This design was run with a modified .lib file in place of the original IHP SG13G2 PDK's. Gate delays, capacitances and power were changed (see the excerpt below), so these are not the results of the original IHP SG13G2. The PDK's .lef, .gds and wire RC files are unchanged.

===== src/rtl/seq_detector_param_pkg.sv =====
// -----------------------------------------------------------------------------
// seq_det_pkg
// Shared types and helpers for the parameterised serial pattern detector.
//   mode_e     : overlap mode selector carried on the detector interface
//   PAT_W_MAX  : largest supported pattern length
//   FILL_W     : width of the fill counter (holds 0..PAT_W_MAX)
//   fill_inc() : saturating increment of the fill counter
// -----------------------------------------------------------------------------
package seq_det_pkg;

  typedef enum logic {
    NON_OVERLAP = 1'b0,
    OVERLAP     = 1'b1
  } mode_e;

  localparam int PAT_W_MAX = 16;
  localparam int FILL_W    = $clog2(PAT_W_MAX + 1);

  // Saturating fill increment: counts sampled bits up to the pattern length.
  function automatic logic [FILL_W-1:0] fill_inc(input logic [FILL_W-1:0] fill,
                                                 input logic [FILL_W-1:0] pat_w);
    if (fill >= pat_w) begin
      fill_inc = pat_w;
    end else begin
      fill_inc = fill + FILL_W'(1'b1);
    end
  endfunction

endpackage


===== src/rtl/seq_detector_param_if.sv =====
// -----------------------------------------------------------------------------
// seq_detector_param_if
// Bundles the data/control signals of the serial pattern detector.
//   en, a      : sample enable and serial data bit
//   load       : latch `pattern` and restart detection
//   pattern    : new pattern, MSB is the first-received bit
//   overlap    : overlapping / non-overlapping match mode
//   cnt_clr    : synchronous clear of the match counter
//   y          : registered one-cycle match pulse
//   match_cnt  : saturating match count (zero when the counter is not built)
// Modports: master drives the controls, slave is the detector.
// -----------------------------------------------------------------------------
interface seq_detector_param_if
  import seq_det_pkg::*;
#(
  parameter int PAT_W = 4,
  parameter int CNT_W = 8
);

  logic             en;
  logic             a;
  logic             load;
  logic [PAT_W-1:0] pattern;
  mode_e            overlap;
  logic             cnt_clr;
  logic             y;
  logic [CNT_W-1:0] match_cnt;

  modport master (
    output en, a, load, pattern, overlap, cnt_clr,
    input  y, match_cnt
  );

  modport slave (
    input  en, a, load, pattern, overlap, cnt_clr,
    output y, match_cnt
  );

endinterface


===== src/rtl/seq_detector_param_sat_counter.sv =====
// -----------------------------------------------------------------------------
// sat_counter
// W-bit up counter that saturates at all-ones.
//   clk   : rising-edge clock
//   reset : synchronous active-high reset (highest priority)
//   clr   : synchronous clear, wins over inc
//   inc   : increment request
//   q     : current count
// -----------------------------------------------------------------------------
module sat_counter #(
  parameter int W = 8
) (
  input  logic         clk,
  input  logic         reset,
  input  logic         clr,
  input  logic         inc,
  output logic [W-1:0] q
);

  logic [W-1:0] cnt_q;
  logic [W-1:0] cnt_d;

  // Next count: clear beats increment, increment stops at all-ones.
  always_comb begin
    cnt_d = cnt_q;
    if (clr) begin
      cnt_d = '0;
    end else if (inc && (cnt_q != {W{1'b1}})) begin
      cnt_d = cnt_q + W'(1'b1);
    end else begin
      cnt_d = cnt_q;
    end
  end

  // Count register with synchronous reset.
  always_ff @(posedge clk) begin
    if (reset) begin
      cnt_q <= '0;
    end else begin
      cnt_q <= cnt_d;
    end
  end

  assign q = cnt_q;

endmodule


===== src/rtl/seq_detector_param.sv =====
// -----------------------------------------------------------------------------
// seq_detector_param
// Serial bit-pattern detector. One bit is shifted in per enabled clock; once
// PAT_W bits have been collected since the last restart, the last PAT_W bits
// are compared with a run-time loadable pattern and y pulses for one cycle on
// each match. Overlapping or non-overlapping matching is selected by `overlap`.
//
// Ports:
//   clk    : rising-edge clock
//   reset  : synchronous active-high reset
//   bus    : seq_detector_param_if.slave (en, a, load, pattern, overlap,
//            cnt_clr in; y, match_cnt out)
//
// Build option: define SEQ_DET_CNT_EN to build the saturating match counter.
// Without it match_cnt is tied to zero and cnt_clr is ignored.
// -----------------------------------------------------------------------------
module seq_detector_param
  import seq_det_pkg::*;
#(
  parameter int               PAT_W   = 4,
  parameter logic [PAT_W-1:0] DEF_PAT = PAT_W'(4'b1101),
  parameter int               CNT_W   = 8
) (
  input logic                  clk,
  input logic                  reset,
  seq_detector_param_if.slave  bus
);

  // fill value meaning "PAT_W valid bits collected" (ARMED)
  localparam logic [FILL_W-1:0] FILL_FULL = FILL_W'(PAT_W);

  logic [PAT_W-1:0]  pat_q;
  logic [PAT_W-1:0]  pat_d;
  logic [PAT_W-1:0]  hist_q;
  logic [PAT_W-1:0]  hist_d;
  logic [FILL_W-1:0] fill_q;
  logic [FILL_W-1:0] fill_d;
  logic              y_q;
  logic              y_d;

  logic [PAT_W-1:0]  shifted_s;
  logic [FILL_W-1:0] fill_nxt_s;
  logic              hit_s;

  // Next-state: load restarts detection, en shifts a bit in and evaluates a hit.
  always_comb begin
    pat_d      = pat_q;
    hist_d     = hist_q;
    fill_d     = fill_q;
    y_d        = 1'b0;
    hit_s      = 1'b0;
    shifted_s  = {hist_q[PAT_W-2:0], bus.a};
    fill_nxt_s = fill_inc(fill_q, FILL_FULL);

    if (bus.load) begin
      pat_d  = bus.pattern;
      fill_d = '0;
      y_d    = 1'b0;
    end else if (bus.en) begin
      hist_d = shifted_s;
      hit_s  = (fill_nxt_s == FILL_FULL) && (shifted_s == pat_q);
      // A non-overlapping hit consumes the matched bits: restart the fill.
      if (hit_s && (bus.overlap == NON_OVERLAP)) begin
        fill_d = '0;
      end else begin
        fill_d = fill_nxt_s;
      end
      y_d = hit_s;
    end else begin
      y_d = 1'b0;
    end
  end

  // State registers; reset discards any partial history.
  always_ff @(posedge clk) begin
    if (reset) begin
      pat_q  <= DEF_PAT;
      hist_q <= '0;
      fill_q <= '0;
      y_q    <= 1'b0;
    end else begin
      pat_q  <= pat_d;
      hist_q <= hist_d;
      fill_q <= fill_d;
      y_q    <= y_d;
    end
  end

  assign bus.y = y_q;

`ifdef SEQ_DET_CNT_EN
  logic [CNT_W-1:0] cnt_s;

  sat_counter #(
    .W (CNT_W)
  ) u_cnt (
    .clk   (clk),
    .reset (reset),
    .clr   (bus.cnt_clr),
    .inc   (hit_s),
    .q     (cnt_s)
  );

  assign bus.match_cnt = cnt_s;
`else
  assign bus.match_cnt = '0;
`endif

endmodule


===== src/flat_wrapper.sv =====
// flat-port wrapper written by rule: the top's interface ports become plain ports
module seq_detector_param_flat import seq_det_pkg::*;
#(
  parameter int               PAT_W   = 4,
  parameter logic [PAT_W-1:0] DEF_PAT = PAT_W'(4'b1101),
  parameter int               CNT_W   = 8
)
  (clk, reset, bus_en, bus_a, bus_load, bus_pattern, bus_overlap, bus_cnt_clr, bus_y, bus_match_cnt);
  seq_detector_param_if #(.PAT_W(PAT_W), .CNT_W(CNT_W)) bus_i ();
  input logic clk;
  input logic reset;
  input wire logic [$bits(bus_i.en)-1:0] bus_en;
  input wire logic [$bits(bus_i.a)-1:0] bus_a;
  input wire logic [$bits(bus_i.load)-1:0] bus_load;
  input wire logic [$bits(bus_i.pattern)-1:0] bus_pattern;
  input wire logic [$bits(bus_i.overlap)-1:0] bus_overlap;
  input wire logic [$bits(bus_i.cnt_clr)-1:0] bus_cnt_clr;
  output wire logic [$bits(bus_i.y)-1:0] bus_y;
  output wire logic [$bits(bus_i.match_cnt)-1:0] bus_match_cnt;
  assign bus_i.en = bus_en;
  assign bus_i.a = bus_a;
  assign bus_i.load = bus_load;
  assign bus_i.pattern = bus_pattern;
  assign bus_i.overlap = bus_overlap;
  assign bus_i.cnt_clr = bus_cnt_clr;
  assign bus_y = bus_i.y;
  assign bus_match_cnt = bus_i.match_cnt;
  seq_detector_param #(.PAT_W(PAT_W), .DEF_PAT(DEF_PAT), .CNT_W(CNT_W)) u_core (.clk(clk), .reset(reset), .bus(bus_i));
endmodule

===== config.mk =====
export PLATFORM = ihp-sg13g2
export DESIGN_NAME = seq_detector_param_flat
export DESIGN_NICKNAME = d
export VERILOG_FILES = /design/src/rtl/seq_detector_param_pkg.sv /design/src/rtl/seq_detector_param_if.sv /design/src/rtl/seq_detector_param_sat_counter.sv /design/src/rtl/seq_detector_param.sv /design/src/flat_wrapper.sv
export SDC_FILE = /design/constraint.sdc
export NUM_CORES = 1
export LEC_CHECK = 0
export BUFFER_PORTS_ARGS = -buffer_cell sg13g2_buf_2
export CAP_MARGIN = 5
export CORE_AREA = 30 30 93 96
export CTS_CLUSTER_DIAMETER = 60
export DETAILED_ROUTE_END_ITERATION = 8
export DIE_AREA = 0 0 123 126
export LIB_FILES = /design/modified/sg13g2_stdcell_typ_1p20V_25C.lib
export PLACE_DENSITY = 0.56
export SETUP_SLACK_MARGIN = 0.05
export SYNTH_ARGS = -nofsm -noshare
export SYNTH_HDL_FRONTEND = slang
export SYNTH_SLANG_ARGS = --single-unit

===== constraint.sdc =====
create_clock -name clk -period 1.6 [get_ports clk]
set_clock_uncertainty 0.2 [all_clocks]
set_input_delay 0.32 -clock clk [delete_from_list [all_inputs] [get_ports clk]]
set_output_delay 0.32 -clock clk [all_outputs]
set_load 0.01 [all_outputs]

===== ihp-sg13g2_excerpts/config.mk =====
# From ihp-sg13g2/config.mk (excerpt)
# The design's config.mk overrides what is set with ?=.
export DONT_USE_CELLS += \
sg13g2_lgcp_1 \
sg13g2_sighold \
sg13g2_slgcp_1 \
sg13g2_dfrbp_2
export MIN_ROUTING_LAYER    ?= Metal2
export MAX_ROUTING_LAYER    ?= Metal5

===== ihp-sg13g2_excerpts/tech.lef =====
# From ihp-sg13g2/lef/sg13g2_tech.lef (excerpt)
LAYER Metal2
  TYPE ROUTING ;
  DIRECTION VERTICAL ;
  PITCH 0.48 ;
  WIDTH 0.20 ;
END Metal2
LAYER Metal3
  TYPE ROUTING ;
  DIRECTION HORIZONTAL ;
  PITCH 0.42 ;
  WIDTH 0.20 ;
END Metal3
LAYER Metal4
  TYPE ROUTING ;
  DIRECTION VERTICAL ;
  PITCH 0.48 ;
  WIDTH 0.20 ;
END Metal4
LAYER Metal5
  TYPE ROUTING ;
  DIRECTION HORIZONTAL ;
  PITCH 0.42 ;
  WIDTH 0.20 ;
END Metal5
# From ihp-sg13g2/lef/sg13g2_stdcell.lef (excerpt)
SITE CoreSite
  CLASS CORE ;
  SIZE 0.48 BY 3.78 ;
END CoreSite

===== ihp-sg13g2_excerpts/setRC.tcl =====
# From ihp-sg13g2/setRC.tcl (excerpt)
# kohm/um and pF/um, for estimates until the routed wires are extracted.
set_layer_rc -layer Metal2 -resistance 2.53519E-03 -capacitance 1.69121E-04
set_layer_rc -layer Metal3 -resistance 1.54329E-03 -capacitance 1.82832E-04
set_layer_rc -layer Metal4 -resistance 6.31424E-04 -capacitance 1.66454E-04
set_layer_rc -layer Metal5 -resistance 6.84051E-04 -capacitance 8.57431E-05
set_wire_rc -signal -resistance 2.07259E-03 -capacitance 1.73072E-04
set_wire_rc -clock -resistance 2.48603E-03 -capacitance 1.44812E-04

===== ihp-sg13g2_excerpts/modified/cells.lib =====
/* modified .lib (not the original values) */
/* An excerpt, not the whole library; the values are the modified ones that the flow read. Cells:
   for some kinds of gate, the type with the most total area after synthesis of run 1. It also
   covers part of the worst setup path after synthesis of run 1. Delay tables are given for some
   arcs of that path, cut to the rows and columns near its slews and loads. Of an arc's conditions,
   only those that set its delay on the path are kept. Further tables are examples, with their first
   few index points only. Other cells, attributes and tables are omitted. */
/* /design/modified/sg13g2_stdcell_typ_1p20V_25C.lib (modified) */
library (sg13g2_stdcell_typ_1p20V_25C) {
  delay_model : table_lookup;
  capacitive_load_unit (1,pf);
  leakage_power_unit : "1pW";
  time_unit : "1ns";
  voltage_unit : "1V";
  nom_voltage : 1.2;
  power_lut_template (POWER_7x7ds1) {
    variable_1 : input_transition_time;
    variable_2 : total_output_net_capacitance;
  }
  lu_table_template (TIMING_DELAY_7x7ds1) {
    variable_1 : input_net_transition;
    variable_2 : total_output_net_capacitance;
  }
  power_lut_template (passive_POWER_7x1ds1) {
    variable_1 : input_transition_time;
  }
  cell (sg13g2_a21oi_1) {
    area : 9.072;
    cell_leakage_power : 188.887;
    pin (Y) {
      direction : "output";
      function : "!((A1*A2)+B1)";
      timing () {
        related_pin : "A1";
        timing_sense : negative_unate;
        timing_type : combinational;
        cell_rise (TIMING_DELAY_7x7ds1) {
          index_1 ("0.0186, 0.0966");
          index_2 ("0.001, 0.0234, 0.039");
          values ( \
            "0.0501939, 0.191212, 0.287548", \
            "0.0777331, 0.225943, 0.322732" \
          );
        }
      }
    }
    pin (A1) {
      direction : "input";
      capacitance : 0.00220016;
    }
    pin (A2) {
      direction : "input";
      capacitance : 0.00222613;
    }
    pin (B1) {
      direction : "input";
      capacitance : 0.00210115;
    }
  }
  cell (sg13g2_buf_1) {
    area : 7.2576;
    cell_leakage_power : 188.642;
    pin (X) {
      direction : "output";
      function : "A";
      timing () {
        related_pin : "A";
        timing_sense : positive_unate;
        timing_type : combinational;
        cell_rise (TIMING_DELAY_7x7ds1) {
          index_1 ("0.0186, 0.0966");
          index_2 ("0.001, 0.0234");
          values ( \
            "0.0859826, 0.199495", \
            "0.143546, 0.258164" \
          );
        }
      }
      internal_power () {
        related_pin : "A";
        rise_power (POWER_7x7ds1) {
          index_1 ("0.0186, 0.0966");
          index_2 ("0.001, 0.0234, 0.039");
          values ( \
            "0.00617157, 0.00661437, 0.006603", \
            "0.00587849, 0.00624144, 0.00632438" \
          );
        }
      }
    }
    pin (A) {
      direction : "input";
      capacitance : 0.00178808;
    }
  }
  cell (sg13g2_dfrbpq_1) {
    area : 48.9888;
    cell_leakage_power : 740.248;
    pin (Q) {
      direction : "output";
      function : "IQ";
      timing () {
        related_pin : "CLK";
        timing_sense : non_unate;
        timing_type : rising_edge;
        cell_rise (TIMING_DELAY_7x7ds1) {
          index_1 ("0.0186, 0.0966");
          index_2 ("0.001, 0.0234, 0.039");
          values ( \
            "0.279798, 0.396585, 0.474121", \
            "0.347051, 0.464867, 0.54261" \
          );
        }
      }
    }
    pin (CLK) {
      direction : "input";
      capacitance : 0.00207726;
      internal_power () {
        rise_power (passive_POWER_7x1ds1) {
          index_1 ("0.0186, 0.0966");
          values ( \
            "0.0194424, 0.0187625" \
          );
        }
      }
    }
    pin (D) {
      direction : "input";
      capacitance : 0.00106471;
    }
    pin (RESET_B) {
      direction : "input";
      capacitance : 0.00381499;
    }
    ff (IQ,IQN) {
      clear : "RESET_B'";
      clocked_on : "CLK";
      next_state : "D";
    }
  }
  cell (sg13g2_inv_1) {
    area : 5.4432;
    cell_leakage_power : 97.655;
    pin (Y) {
      direction : "output";
      function : "!(A)";
      timing () {
        related_pin : "A";
        timing_sense : negative_unate;
        timing_type : combinational;
        cell_rise (TIMING_DELAY_7x7ds1) {
          index_1 ("0.0186, 0.0966");
          index_2 ("0.001, 0.0234");
          values ( \
            "0.0409238, 0.168945", \
            "0.0792685, 0.253484" \
          );
        }
      }
    }
    pin (A) {
      direction : "input";
      capacitance : 0.0029248;
    }
  }
  cell (sg13g2_mux2_1) {
    area : 18.144;
    cell_leakage_power : 325.167;
    pin (X) {
      direction : "output";
      function : "(!S*A0)+(S*A1)";
      timing () {
        related_pin : "A0";
        timing_sense : positive_unate;
        timing_type : combinational;
        cell_rise (TIMING_DELAY_7x7ds1) {
          index_1 ("0.0186, 0.0966");
          index_2 ("0.001, 0.0234");
          values ( \
            "0.0925374, 0.175255", \
            "0.134134, 0.217242" \
          );
        }
      }
    }
    pin (A0) {
      direction : "input";
      capacitance : 0.00194638;
    }
    pin (A1) {
      direction : "input";
      capacitance : 0.00201923;
    }
    pin (S) {
      direction : "input";
      capacitance : 0.00353522;
    }
  }
  cell (sg13g2_nand2_1) {
    area : 7.2576;
    cell_leakage_power : 93.4324;
    pin (Y) {
      direction : "output";
      function : "!(A*B)";
    }
    pin (A) {
      direction : "input";
      capacitance : 0.00225103;
    }
    pin (B) {
      direction : "input";
      capacitance : 0.00232293;
    }
  }
  cell (sg13g2_nand2b_2) {
    area : 14.5152;
    pin (Y) {
      direction : "output";
      function : "!(!A_N*B)";
      timing () {
        related_pin : "B";
        timing_sense : negative_unate;
        timing_type : combinational;
        cell_fall (TIMING_DELAY_7x7ds1) {
          index_1 ("0.0966, 0.174, 0.3294, 0.6408");
          index_2 ("0.001, 0.0468, 0.078");
          values ( \
            "0.0903, 0.316899, 0.442403", \
            "0.112053, 0.383634, 0.516781", \
            "0.141574, 0.488626, 0.64398", \
            "0.184287, 0.645429, 0.842744" \
          );
        }
      }
    }
    pin (A_N) {
      direction : "input";
      capacitance : 0.00171575;
    }
    pin (B) {
      direction : "input";
      capacitance : 0.00438021;
    }
  }
  cell (sg13g2_nand4_1) {
    area : 10.8864;
    pin (Y) {
      direction : "output";
      function : "!(A*B*C*D)";
      timing () {
        related_pin : "C";
        timing_sense : negative_unate;
        timing_type : combinational;
        cell_fall (TIMING_DELAY_7x7ds1) {
          index_1 ("0.0966, 0.174, 0.3294");
          index_2 ("0.001, 0.0234, 0.039");
          values ( \
            "0.195002, 0.53401, 0.762648", \
            "0.228339, 0.582496, 0.812426", \
            "0.277581, 0.669583, 0.906854" \
          );
        }
      }
    }
    pin (A) {
      direction : "input";
      capacitance : 0.0022394;
    }
    pin (B) {
      direction : "input";
      capacitance : 0.00234807;
    }
    pin (C) {
      direction : "input";
      capacitance : 0.00236267;
    }
    pin (D) {
      direction : "input";
      capacitance : 0.00233949;
    }
  }
  cell (sg13g2_nor2_1) {
    area : 7.2576;
    cell_leakage_power : 93.7036;
    pin (Y) {
      direction : "output";
      function : "!(A+B)";
      timing () {
        related_pin : "A";
        timing_sense : negative_unate;
        timing_type : combinational;
        cell_rise (TIMING_DELAY_7x7ds1) {
          index_1 ("0.0186, 0.0966");
          index_2 ("0.001, 0.0234, 0.039");
          values ( \
            "0.0511764, 0.210959, 0.320489", \
            "0.0800449, 0.248929, 0.358828" \
          );
        }
      }
    }
    pin (A) {
      direction : "input";
      capacitance : 0.00282783;
    }
    pin (B) {
      direction : "input";
      capacitance : 0.00271473;
    }
  }
  cell (sg13g2_o21ai_1) {
    area : 9.072;
    cell_leakage_power : 236.817;
    pin (Y) {
      direction : "output";
      function : "!((A1+A2)*B1)";
      timing () {
        related_pin : "A2";
        timing_sense : negative_unate;
        timing_type : combinational;
        cell_rise (TIMING_DELAY_7x7ds1) {
          index_1 ("0.0966, 0.174, 0.3294");
          index_2 ("0.001, 0.0234, 0.039");
          values ( \
            "0.174037, 0.498944, 0.712238", \
            "0.214913, 0.567854, 0.782015", \
            "0.273885, 0.695954, 0.922735" \
          );
        }
      }
    }
    pin (A1) {
      direction : "input";
      capacitance : 0.0028321;
    }
    pin (A2) {
      direction : "input";
      capacitance : 0.0028061;
    }
    pin (B1) {
      direction : "input";
      capacitance : 0.00269609;
    }
  }
  cell (sg13g2_or2_1) {
    area : 9.072;
    cell_leakage_power : 137.874;
    pin (X) {
      direction : "output";
      function : "(A+B)";
      timing () {
        related_pin : "A";
        timing_sense : positive_unate;
        timing_type : combinational;
        cell_rise (TIMING_DELAY_7x7ds1) {
          index_1 ("0.0186, 0.0966, 0.174");
          index_2 ("0.001, 0.0234, 0.039");
          values ( \
            "0.0930051, 0.201863, 0.273527", \
            "0.154325, 0.264046, 0.335798", \
            "0.19387, 0.305026, 0.37671" \
          );
        }
      }
    }
    pin (A) {
      direction : "input";
      capacitance : 0.00202437;
    }
    pin (B) {
      direction : "input";
      capacitance : 0.00188364;
    }
  }
  cell (sg13g2_tiehi) {
    area : 7.2576;
    cell_leakage_power : 69.6793;
    pin (L_HI) {
      direction : "output";
      function : "1";
    }
  }
  cell (sg13g2_xnor2_1) {
    area : 14.5152;
    cell_leakage_power : 222.034;
    pin (Y) {
      direction : "output";
      function : "!(A^B)";
      timing () {
        related_pin : "A";
        timing_sense : positive_unate;
        timing_type : combinational;
        when : "B";
        cell_rise (TIMING_DELAY_7x7ds1) {
          index_1 ("0.0186, 0.0966");
          index_2 ("0.001, 0.0234");
          values ( \
            "0.137099, 0.264898", \
            "0.195351, 0.325001" \
          );
        }
      }
      internal_power () {
        related_pin : "B";
        rise_power (POWER_7x7ds1) {
          index_1 ("0.0186, 0.0966");
          index_2 ("0.001, 0.0234");
          values ( \
            "0.00835239, 0.00831768", \
            "0.00799834, 0.00816388" \
          );
        }
      }
    }
    pin (A) {
      direction : "input";
      capacitance : 0.00387904;
    }
    pin (B) {
      direction : "input";
      capacitance : 0.00351093;
    }
  }
}

Results with the modified .lib:
* Yosys cells after proc, flatten, opt, wreduce, memory -nomap -nowiden
Index checks and enable logic that the tools add are counted. W data, S select, Z words.
Storage, ports and cells: register bits 13, input port bits 11, output and inout port bits 9, logic and storage cells 18
Operators by class: add/sub/neg operators 1, magnitude comparators 1, equality and inequality tests 2, mux-type cells 2, bitwise operators 3, reductions and logical operators 5
Operators by type and width (count):
- $mux W5 | 2
- $add A5 B1 Y5 const B | 1
- $eq A5 B3 Y1 const B | 1
- $ge A5 B3 Y1 const B | 1
- $eq A4 B4 Y1 | 1
- $not A1 Y1 | 3
- $reduce_or A3 Y1 | 1
- $logic_and A1 B1 Y1 | 2
- $reduce_and A2 Y1 | 1
- $reduce_or A2 Y1 | 1

* Longest topological paths before layout
Gate-level depths: netlist of run 1.
depth in word-level cells 6, depth in mapped cells 5, gate-level depth less buffers 4

* Worst setup path before layout of run 1
Ideal clock, no wire load.
path type reg2reg, from reg u_core.hist_q[0], to reg u_core.fill_q[2], library setup time 0.254 ns, data arrival time 1.159 ns, required time 1.146 ns, slack -0.014 ns, stages on the path, launching flop included 5, path buffers 0, clock period less this slack 1.614 ns, cell sequence dfrbpq_1 xnor2_1 nand4_1 o21ai_1 nand2b_2
Between the ends: word-level cells in the longest chain between the ends 4
Ends and longest elaborated chain:
- start: declaration | RTL line seq_detector_param.sv:34 | logic [PAT_W-1:0] hist_q;
- start signal: assignment | RTL line seq_detector_param.sv:83 | hist_q <= hist_d;
- $eq A4 B4 Y1 | RTL line seq_detector_param.sv:61 | hit_s = (fill_nxt_s == FILL_FULL) && (shifted_s == pat_q);
- $logic_and A1 B1 Y1 | RTL line seq_detector_param.sv:61
- $logic_and A1 B1 Y1 | RTL line seq_detector_param.sv:63 | if (hit_s && (bus.overlap == NON_OVERLAP)) begin
- $mux W5 | RTL line seq_detector_param.sv:63
- end signal: assignment | RTL line seq_detector_param.sv:84 | fill_q <= fill_d;
- end: declaration | RTL line seq_detector_param.sv:36 | logic [FILL_W-1:0] fill_q;
Every way passes these cells. A chain may end at the register's enable or synchronous reset.

* Final worst setup path of run 1
Same ends and word-level chain as after synthesis.

* Use of the excerpt's cells after synthesis of run 1
Instances and area:
- dfrbpq_1 | count 11, total area 538.9 um^2
- buf_1 | count 9, total area 65.3 um^2
- xnor2_1 | count 4, total area 58.1 um^2
- a21oi_1 | count 6, total area 54.4 um^2
- mux2_1 | count 3, total area 54.4 um^2
- nand2_1 | count 7, total area 50.8 um^2
- nor2_1 | count 4, total area 29.0 um^2
- or2_1 | count 3, total area 27.2 um^2
- o21ai_1 | count 2, total area 18.1 um^2
- inv_1 | count 3, total area 16.3 um^2
- nand2b_2 | count 1, total area 14.5 um^2
- nand4_1 | count 1, total area 10.9 um^2
- tiehi | count 1, total area 7.3 um^2
- other types (6) | count 10, total area 99.8 um^2
- total | count 65, total area 1045.1 um^2

* Slew, load and delay along the worst setup path after synthesis of run 1
Ideal clock, no wire load.
Launch: path type reg2reg, launch clock arrival 0.0000 ns
Arcs:
- dfrbpq_1 | timing arc CLK->Q, edge in and out rise->rise, input transition 0.0000 ns, load capacitance 0.0085 pF, arc delay 0.3026 ns
- xnor2_1 | timing arc A->Y, edge in and out rise->rise, input transition 0.0820 ns, load capacitance 0.0024 pF, arc delay 0.1928 ns
- nand4_1 | timing arc C->Y, edge in and out rise->fall, input transition 0.1096 ns, load capacitance 0.0052 pF, arc delay 0.2646 ns
- o21ai_1 | timing arc A2->Y, edge in and out fall->rise, input transition 0.1968 ns, load capacitance 0.0044 pF, arc delay 0.2795 ns
- nand2b_2 | timing arc B->Y, edge in and out rise->fall, input transition 0.2120 ns, load capacitance 0.0011 pF, arc delay 0.1197 ns
At the end point: data arrival time 1.1593 ns, required time 1.1456 ns, slack -0.0136 ns

Results with the modified .lib:
==> run metrics, run 1 <==
run status finished, violations left; violations in the final reports setup timing; pin count of the biggest net entering global routing 8; post-DR wirelength/cell 20.2 um; 1st-iter DRT viols 21; cell with the largest stage delay on the worst path sg13g2_dfrbpq_1; hold-fix buffer count after cts 0; Distinct cells, synth 19; utilization after layout 0.333; effective utilization at floorplan 0.261; Final Hold Vio Count 0; final setup slack of the worst path -0.173 ns; largest fanout on the critical path 2; clock sink count 11; area share of the leading cell type in the synthesized netlist 0.516; FF-to-FF End u_core.fill_q[2]$_SDFFE_PP0P_; crit share post-route 1.11; num rows 17; setup TNS -0.266 ns; number of instances in the placed design 94; final count of negative-setup-slack endpoints 2; total standard cell area after synthesis 1050 sq um; Routed Antenna Nets 0; number of primary I/O pins 20; fin nets 112; clock latency of the later-clocked register in the worst-skew pair 0.28 ns; endpoint type of the worst setup path register; reg-to-reg slack, setup -0.17 ns; startpoint of the worst register-to-register path u_core.hist_q[0]$_SDFFE_PP0P_; pin slew with the least headroom to its limit 0.249 ns; standard cell core area 4010 sq um; post-detailed-placement cell area 1270 sq um; sequential share of the synthesized area 0.516; depth of the worst register-to-register path 4; count of filler cells inserted in the layout 285; finished layout cell area 1330 sq um; cell chain of the critical path xnor2_1 > nand4_1 > o21ai_1 > nand2b_2; weighted congestion at the end of routability-driven global placement 0.507; Post-Place Worst Slack -0.235 ns; relative max-transition margin 0.901; CTS clk-pin slew, worst paths 0.10 ns; number of instances in the synthesized netlist 65; H-tree depth 1; unrepaired setup endpoints after global routing true; die extent in x 123 um; worst hold-check path type in -> reg; count of buffers from port buffering 10; endpoint required time on the critical path 1.45 ns; pwr dens 600 nW/um^2; Max Buffers Root-to-Sink 2; cells taking the most area after synthesis sg13g2_dfrbpq_1, sg13g2_buf_1, sg13g2_xnor2_1, sg13g2_a21oi_1, sg13g2_mux2_1; CTS tree done; Die Ht 126 um; overflow left after global routing 0; total CTS buffers 3; wire length after detailed routing 2020 um; most instantiated library cell after synthesis sg13g2_dfrbpq_1; via count of the first global-routing pass 515; synthesized area per cell 16.1 sq um; total die area 15500 sq um; wire length of the first global-routing pass 3250 um; Worst Path Arrival 1.63 ns; Yosys top cell by area sg13g2_dfrbpq_1; number of register bits inferred by synthesis 11; Via density 4.57; max capacitance violation total 0; max-fanout violation count 0; count of antenna diodes in the layout 0; Initial DRT Pass Iterations 4; Area growth, synth to finish 27.6%; Post-DP HPWL 1710 um; Startpoint Class register; primary flip-flop cell chosen by synthesis mapping sg13g2_dfrbpq_1; biggest cell delay along the critical path 0.39 ns; vias 457; buffer type at the clock tree root sg13g2_buf_2; top achievable clock speed 0.564 GHz; Yosys Warn Count 1; Overall Power 0.801 mW; startpoint-to-endpoint class of the critical path reg -> reg; worst hold margin 0.115 ns; count of pins over their slew limit 0; final critical-path required period 1.77 ns; share of final-layout standard cells stronger than drive strength 1 0.190; final std cells w/o fill 100; end point of the critical path u_core.fill_q[2]$_SDFFE_PP0P_; DRC 0; initial antenna violation count 0; static leakage power 205 nW; worst-case vdd ir drop 2310 uV; total global routing track utilization 0.0196; launch point of the critical path u_core.hist_q[0]$_SDFFE_PP0P_; leading cell types by count after synthesis sg13g2_dfrbpq_1, sg13g2_buf_1, sg13g2_nand2_1; TAP cells 0
==> cells by family after synthesis <==
family | after synthesis | synth area share
AND/OR/NAND/NOR | 23 | 0.191
buffers and inverters | 13 | 0.0920
flip-flops | 11 | 0.516
AO/OA/AOI/OAI | 9 | 0.0798
XOR/XNOR | 4 | 0.0556
multiplexers | 3 | 0.0521
other | 2 | 0.0139
==> layer usage <==
layer | track usage | vias to the layer above | wire length [um]
Metal3 | 0.0335 | 3 | 926
Metal1 | - | 265 | -
Metal4 | 0 | 0 | 9
Metal2 | 0.0463 | 189 | 1090
Metal5 | 0 | - | 0
==> cell usage in the layout (no fill, tap or decap), drive strengths merged <==
cell,instances
nor3,3
buf,28
tiehi,11
nor2,4
nand2b,3
inv,3
nand4,1
dfrbpq,11
tielo,8
nand2,7
o21ai,2
a22oi,1
a21oi,6
or2,3
nor4,2
xnor2,4
mux2,3
==> registers in the layout, indices dropped and copies added (netlist names) <==
signal / cells
u_core.hist_q: 3
u_core.pat_q: 4
u_core.bus.y: 1
u_core.fill_q: 3
==> where the power goes <==
part	switching [mW]	internal, mW	total [mW]
combinational	0.0225	0.0278	0.0503
sequential	0.00258	0.650	0.652
clock	0.0451	0.0526	0.0979
==> worst min path at each step <==
stage                             startpoint                             to  slack [ns]  depth (start not counted)
2_1_floorplan                          bus_a  u_core.hist_q[0]$_SDFFE_PP0P_        0.28                          2
3_3_place_gp   u_core.fill_q[1]$_SDFFE_PP0P_  u_core.fill_q[1]$_SDFFE_PP0P_        0.31                          2
3_5_place_dp   u_core.fill_q[1]$_SDFFE_PP0P_  u_core.fill_q[1]$_SDFFE_PP0P_        0.32                          2
4_1_cts                       bus_pattern[1]   u_core.pat_q[1]$_SDFFE_PP0P_         0.1                          3
5_1_grt                                reset  u_core.fill_q[1]$_SDFFE_PP0P_        0.12                          2
6_report                      bus_pattern[1]   u_core.pat_q[1]$_SDFFE_PP0P_        0.11                          3
==> layout make-up <==
| type | instances | area [sq um] | area share |
|---|---|---|---|
| Sequential cell | 11 | 541 | 0.405 |
| Multi-Input combinational cell | 39 | 406 | 0.305 |
| Timing Repair Buffer | 24 | 196 | 0.147 |
| Tie cell | 19 | 138 | 0.103 |
| Clock buffer | 4 | 36.3 | 0.0272 |
| Inverter | 3 | 16.3 | 0.0122 |
==> worst max-delay path, delay by kind of cell (launching register included) <==
| family | cells | cell delay [ns] |
|---|---|---|
| AO/OA/AOI/OAI | 1 | 0.31 |
| XOR/XNOR | 1 | 0.20 |
| AND/OR/NAND/NOR | 2 | 0.45 |
| flip-flops | 1 | 0.39 |
==> timing repair <==
item,CTS,global route
setup endpoints to repair,2,2
hold endpoints to repair,0,0
setup buffers,1,1
resized for setup,1,1
pin swaps,3,0
Power figures use the tool's default switching activity.
==> inputs of run 2 (changes only) <==
--- a/config.mk
+++ b/config.mk
@@ -12,7 +12,7 @@
 export DETAILED_ROUTE_END_ITERATION = 8
 export DIE_AREA = 0 0 123 126
 export LIB_FILES = /design/modified/sg13g2_stdcell_typ_1p20V_25C.lib
-export PLACE_DENSITY = 0.56
+export PLACE_DENSITY = 0.54
 export SETUP_SLACK_MARGIN = 0.05
 export SYNTH_ARGS = -nofsm -noshare
 export SYNTH_HDL_FRONTEND = slang
==> constraint.sdc (replaced) <==
create_clock -name clk -period 1.9 [get_ports clk]
set_clock_uncertainty 0.2 [all_clocks]
set_input_delay 0.38 -clock clk [delete_from_list [all_inputs] [get_ports clk]]
set_output_delay 0.38 -clock clk [all_outputs]
set_load 0.01 [all_outputs]
Results with the modified .lib:
==> run metrics, run 2 (same netlist as run 1, synthesis figures left out) <==
run status completed; final count of negative-setup-slack endpoints 0 (-2); total global routing track utilization 0.0182 (-0.00142); worst hold-check path type in -> reg; Worst Path Arrival 1.62 ns (about the same); TAP cells 0 (unchanged); Max Buffers Root-to-Sink 2 (unchanged); finished layout cell area 1250 sq um (-6.0%); area taken by flip-flops and latches 548 sq um (+1.3%); vias 425 (-7.0%); total CTS buffers 3 (unchanged); worst hold margin 0.147 ns (+0.0317 ns); overflow left after global routing 0 (unchanged); Top Registers u_core.pat_q (4), u_core.fill_q (3), u_core.hist_q (3); total die area 15500 sq um (unchanged); top achievable clock speed 0.568 GHz (+0.70%); endpoint type of the worst setup path register; Biggest register u_core.pat_q; number of instances in the placed design 85 (-9.6%); die extent in x 123 um (unchanged); H-tree depth 1 (unchanged); Overall Power 0.673 mW (-16%); unrepaired setup endpoints after global routing false; Via density 4.72 (+3.3%); count of pins over their slew limit 0 (unchanged); max capacitance violation total 0 (unchanged); number of flip-flops in the largest register 4 (unchanged); relative max-transition margin 0.902 (+0.00150); CTS tree done; num rows 17 (unchanged); biggest cell delay along the critical path 0.40 ns (about the same); Die Ht 126 um (unchanged); initial antenna violation count 0 (unchanged); buffer type at the clock tree root sg13g2_buf_2; 1st-iter DRT viols 18 (-14%); Startpoint Class register; final std cells w/o fill 90 (-10%); fin nets 102 (-8.9%); via count of the first global-routing pass 486 (-5.6%); most common cell after layout, fill and taps aside sg13g2_buf_2; weighted congestion at the end of routability-driven global placement 0.499 (-1.4%); sum of buffers and inverters on the critical path 0 (unchanged); cell family with most CP delay simple AND/OR/NAND/NOR gates; cell with the largest stage delay on the worst path sg13g2_dfrbpq_1; effective utilization at floorplan 0.261 (unchanged); DRC 0 (unchanged); max-fanout violation count 0 (unchanged); pin slew with the least headroom to its limit 0.245 ns (-0.00375 ns); wire length of the first global-routing pass 2980 um (-8.4%); Area growth, synth to finish 20.0%; final critical-path required period 1.76 ns (-0.0124 ns); startpoint-to-endpoint class of the critical path reg -> reg; Routed Antenna Nets 0 (unchanged); clock latency of the later-clocked register in the worst-skew pair 0.28 ns (about the same); endpoint required time on the critical path 1.76 ns (+0.31 ns); pin count of the biggest net entering global routing 7 (-1); number of primary I/O pins 20 (unchanged); static leakage power 211 nW (+3.0%); CTS clk-pin slew, worst paths 0.10 ns (about the same); share of final-layout standard cells stronger than drive strength 1 0.222 (+0.0322); Final Hold Vio Count 0 (unchanged); pwr dens 537 nW/um^2 (-11%); largest fanout on the critical path 2 (unchanged); crit share post-route 0.927 (-0.182); post-DR wirelength/cell 21.1 um (+4.2%); most used cells in the layout excluding fill and tap cells sg13g2_buf_2, sg13g2_tiehi, sg13g2_tielo; standard cell core area 4010 sq um (unchanged); worst-case vdd ir drop 2660 uV (+15%); count of filler cells inserted in the layout 283 (-0.70%); Initial DRT Pass Iterations 4 (unchanged); Post-DP HPWL 1640 um (-4.4%); setup TNS 0 ns (+0.266 ns); post-detailed-placement cell area 1200 sq um (-5.4%); count of antenna diodes in the layout 0 (unchanged); cell chain of the critical path xnor2_1 > nand4_1 > o21ai_1 > nand2b_2; area used by multi-input combinational logic 396 sq um (-2.7%); clock sink count 11 (unchanged); wire length after detailed routing 1900 um (-6.2%); count of buffers from port buffering 10 (unchanged)
[run 2: cell types whose count changed in the layout (fill, tap and decap cells not counted), sizes merged]
cell,previous run,this run
buf,28,18
[run 2: layout make-up]
| cell class | count | area share |
|---|---|---|
| inverters | 3 | 0.0130 |
| clock buffers | 4 | 0.0289 |
| tie cells | 19 | 0.110 |
| multi-input cells | 39 | 0.315 |
| flip-flops and latches | 11 | 0.437 |
| repair buffers | 14 | 0.0955 |
[run 2: per-stage QoR]
stage	util	setup WS, ns
after floorplan	-	0.264
after global placement	0.300	0.0178
after detailed placement	0.300	0.00508
after CTS	0.309	0.0731
after global routing	0.313	0.0516
final	0.313	0.139
[run 2: layer usage]
layer | vias to the layer above | global-route usage | wire length (um)
Metal4 | 0 | 0 | 0
Metal3 | 0 | 0.0313 | 923
Metal1 | 243 | - | -
Metal5 | - | 0 | 0
Metal2 | 182 | 0.0427 | 972
[run 2: final timing paths]
path              cells after the start                          start                       endpoint  slack (ns)
setup / recovery                      4   u_core.pat_q[1]$_SDFFE_PP0P_  u_core.fill_q[2]$_SDFFE_PP0P_        0.14
hold / removal                        2                          reset  u_core.fill_q[0]$_SDFFE_PP0P_        0.15
setup reg to reg                      4   u_core.pat_q[1]$_SDFFE_PP0P_  u_core.fill_q[2]$_SDFFE_PP0P_        0.14
hold reg to reg                       2  u_core.hist_q[2]$_SDFFE_PP0P_  u_core.hist_q[2]$_SDFFE_PP0P_        0.35
[run 2: worst register-to-register path: cells and delay by family, from the launching register on]
kind | cells | stage delay [ns]
AO/OA/AOI/OAI | 1 | 0.32
XOR/XNOR | 1 | 0.20
flip-flops | 1 | 0.40
AND/OR/NAND/NOR | 2 | 0.44
[run 2: power by group]
part           total [mW]  switching (mW)  internal, mW
Combinational      0.0372          0.0170        0.0202
Sequential          0.552         0.00262         0.549
Clock              0.0841          0.0396        0.0443
Total               0.673          0.0592         0.614
[run 2: timing repair]
| item | in CTS | in global routing |
|---|---|---|
| hold buffers | 0 | 0 |
| gates resized for setup | 0 | 5 |
| setup buffers | 0 | 1 |
| endpoints found under the setup margin | 0 | 1 |
==> inputs of run 3 (changes only) <==
--- a/config.mk
+++ b/config.mk
@@ -11,6 +11,7 @@
 export CTS_CLUSTER_DIAMETER = 60
 export DETAILED_ROUTE_END_ITERATION = 8
 export DIE_AREA = 0 0 123 126
+export HOLD_SLACK_MARGIN = 0.15
 export LIB_FILES = /design/modified/sg13g2_stdcell_typ_1p20V_25C.lib
 export PLACE_DENSITY = 0.54
 export SETUP_SLACK_MARGIN = 0.05
Results with the modified .lib:
==> run metrics, run 3 (same netlist as run 1, synthesis figures left out) <==
Area growth, synth to finish 23.1%; effective utilization at floorplan 0.261 (unchanged); final critical-path required period 1.76 ns (+0.000692 ns); 1st-iter DRT viols 23 (+5); H-tree depth 1 (unchanged); endpoint required time on the critical path 1.76 ns (about the same); Hold Path Depth 3 (+1); post-DR wirelength/cell 20.8 um (-1.1%); endpoint type of the worst setup path register; clock latency of the later-clocked register in the worst-skew pair 0.28 ns (about the same); die extent in x 123 um (unchanged); pwr dens 525 nW/um^2 (-2.2%); via count of the first global-routing pass 492 (+1.2%); count of buffers from port buffering 10 (unchanged); worst hold-check path type in -> reg; most common cell after layout, fill and taps aside sg13g2_buf_2; top achievable clock speed 0.568 GHz (about the same); buffer type at the clock tree root sg13g2_buf_2; overflow left after global routing 0 (unchanged); Biggest register u_core.pat_q; standard cell core area 4010 sq um (unchanged); share of power burned in the clock network 0.124 (about the same); max capacitance violation total 0 (unchanged); Switch Pwr 0.0595 mW (+0.50%); Routed Antenna Nets 0 (unchanged); worst-case vdd ir drop 2680 uV (+0.55%); total global routing track utilization 0.0183 (+0.000129); vias 433 (+1.9%); count of pins over their slew limit 0 (unchanged); count of filler cells inserted in the layout 280 (-1.1%); post-detailed-placement cell area 1200 sq um (unchanged); static leakage power 210 nW (-0.48%); Via density 4.71 (-0.33%); DRC 0 (unchanged); total CTS buffers 3 (unchanged); final count of negative-setup-slack endpoints 0 (unchanged); share of total power in sequential cells 0.817 (-0.003); wire length after detailed routing 1920 um (+1.1%); number of flip-flops in the largest register 4 (unchanged); initial antenna violation count 0 (unchanged); switching power as a share of total power 0.0880 (+0.0000924); pin count of the biggest net entering global routing 7 (unchanged); clock sink count 11 (unchanged); pin slew with the least headroom to its limit 0.245 ns (-0.00000548 ns); share of final-layout standard cells stronger than drive strength 1 0.217 (-0.00483); TAP cells 0 (unchanged); largest fanout on the critical path 2 (unchanged); Worst Path Arrival 1.62 ns (about the same); crit share post-route 0.927 (about the same); unrepaired setup endpoints after global routing false; run status completed; wire length of the first global-routing pass 3000 um (+0.74%); Post-DP HPWL 1640 um (unchanged); CTS clk-pin slew, worst paths 0.10 ns (about the same); Initial DRT Pass Iterations 4 (unchanged); num rows 17 (unchanged); fin nets 104 (+2.0%); source of the worst hold timing path bus_a; startpoint of the worst register-to-register path u_core.pat_q[1]$_SDFFE_PP0P_; Die Ht 126 um (unchanged); depth of the worst register-to-register path 4 (unchanged); weighted congestion at the end of routability-driven global placement 0.499 (unchanged); Max Buffers Root-to-Sink 2 (unchanged); CTS tree done; max-fanout violation count 0 (unchanged); finished layout cell area 1290 sq um (+2.6%); cell internal pwr 0.616 mW (+0.38%); launch point of the critical path u_core.pat_q[1]$_SDFFE_PP0P_; startpoint-to-endpoint class of the critical path reg -> reg; count of antenna diodes in the layout 0 (unchanged); Startpoint Class register; total die area 15500 sq um (unchanged); Top Registers u_core.pat_q (4), u_core.fill_q (3), u_core.hist_q (3); setup TNS 0 ns (unchanged); most used cells in the layout excluding fill and tap cells sg13g2_buf_2, sg13g2_tiehi, sg13g2_tielo; relative max-transition margin 0.902 (about the same); proportion of power drawn by combinational gates 0.059 (+0.004); number of primary I/O pins 20 (unchanged); Final Hold Vio Count 0 (unchanged)
==> run 3: cell types whose count changed in the layout (fill, tap and decap cells not counted), sizes merged <==
cell	change
dlygate4sd3	+2
==> run 3: through the flow <==
step | instances | hold slack, ns | total power, mW | util | setup WS [ns]
6_report | 92 | 0.180 | 0.676 | 0.321 | 0.138
5_1_grt | 92 | 0.177 | 0.693 | 0.321 | 0.0516
4_1_cts | 91 | 0.162 | 0.675 | 0.317 | 0.0731
3_5_place_dp | 85 | 0.305 | 0.599 | 0.300 | 0.00508
3_3_place_gp | 85 | 0.309 | 0.599 | 0.300 | 0.0178
2_1_floorplan | 82 | 0.285 | 0.591 | - | 0.264
==> run 3: power groups by stage <==
stage	logic [mW]	clock network, mW	registers, mW
floorplan	0.0289	0	0.562
global placement	0.0355	0	0.563
detailed placement	0.0356	0	0.563
CTS	0.0384	0.0886	0.548
global route	0.0443	0.0977	0.551
finish	0.0398	0.0841	0.552
==> run 3: worst paths after layout <==
kind	to	slack [ns]
hold reg to reg	u_core.hist_q[2]$_SDFFE_PP0P_	0.35
setup / recovery	u_core.fill_q[2]$_SDFFE_PP0P_	0.14
setup reg to reg	u_core.fill_q[2]$_SDFFE_PP0P_	0.14
hold / removal	u_core.hist_q[0]$_SDFFE_PP0P_	0.18
==> run 3: metal layers <==
metal	track usage	part of all wire	wire length [um]
Metal5	0	0	0
Metal4	0	0	0
Metal3	0.0315	0.49	933
Metal2	0.0430	0.51	983
==> run 3: worst max-delay path, cell delays in order, from the launching register on <==
cell             delay, ns
sg13g2_dfrbpq_1       0.40
sg13g2_xnor2_1        0.20
sg13g2_nand4_1        0.31
sg13g2_o21ai_1        0.32
sg13g2_nand2b_2       0.13
==> run 3: repair_timing <==
action                                  CTS  global route
hold buffers                              2             0
endpoints found under the setup margin    0             1
setup buffers                             0             1
resized for setup                         0             5
endpoints found under the hold margin     3             0
==> run 3: layout make-up <==
cell class                 count  area, sq um  share of cell area
sequential                    11          548               0.426
multi-input combinational     39          396               0.307
timing repair buffer          16          152               0.118
tie                           19          138               0.107
clock buffer                   4         36.3              0.0282
inverter                       3         16.3              0.0127
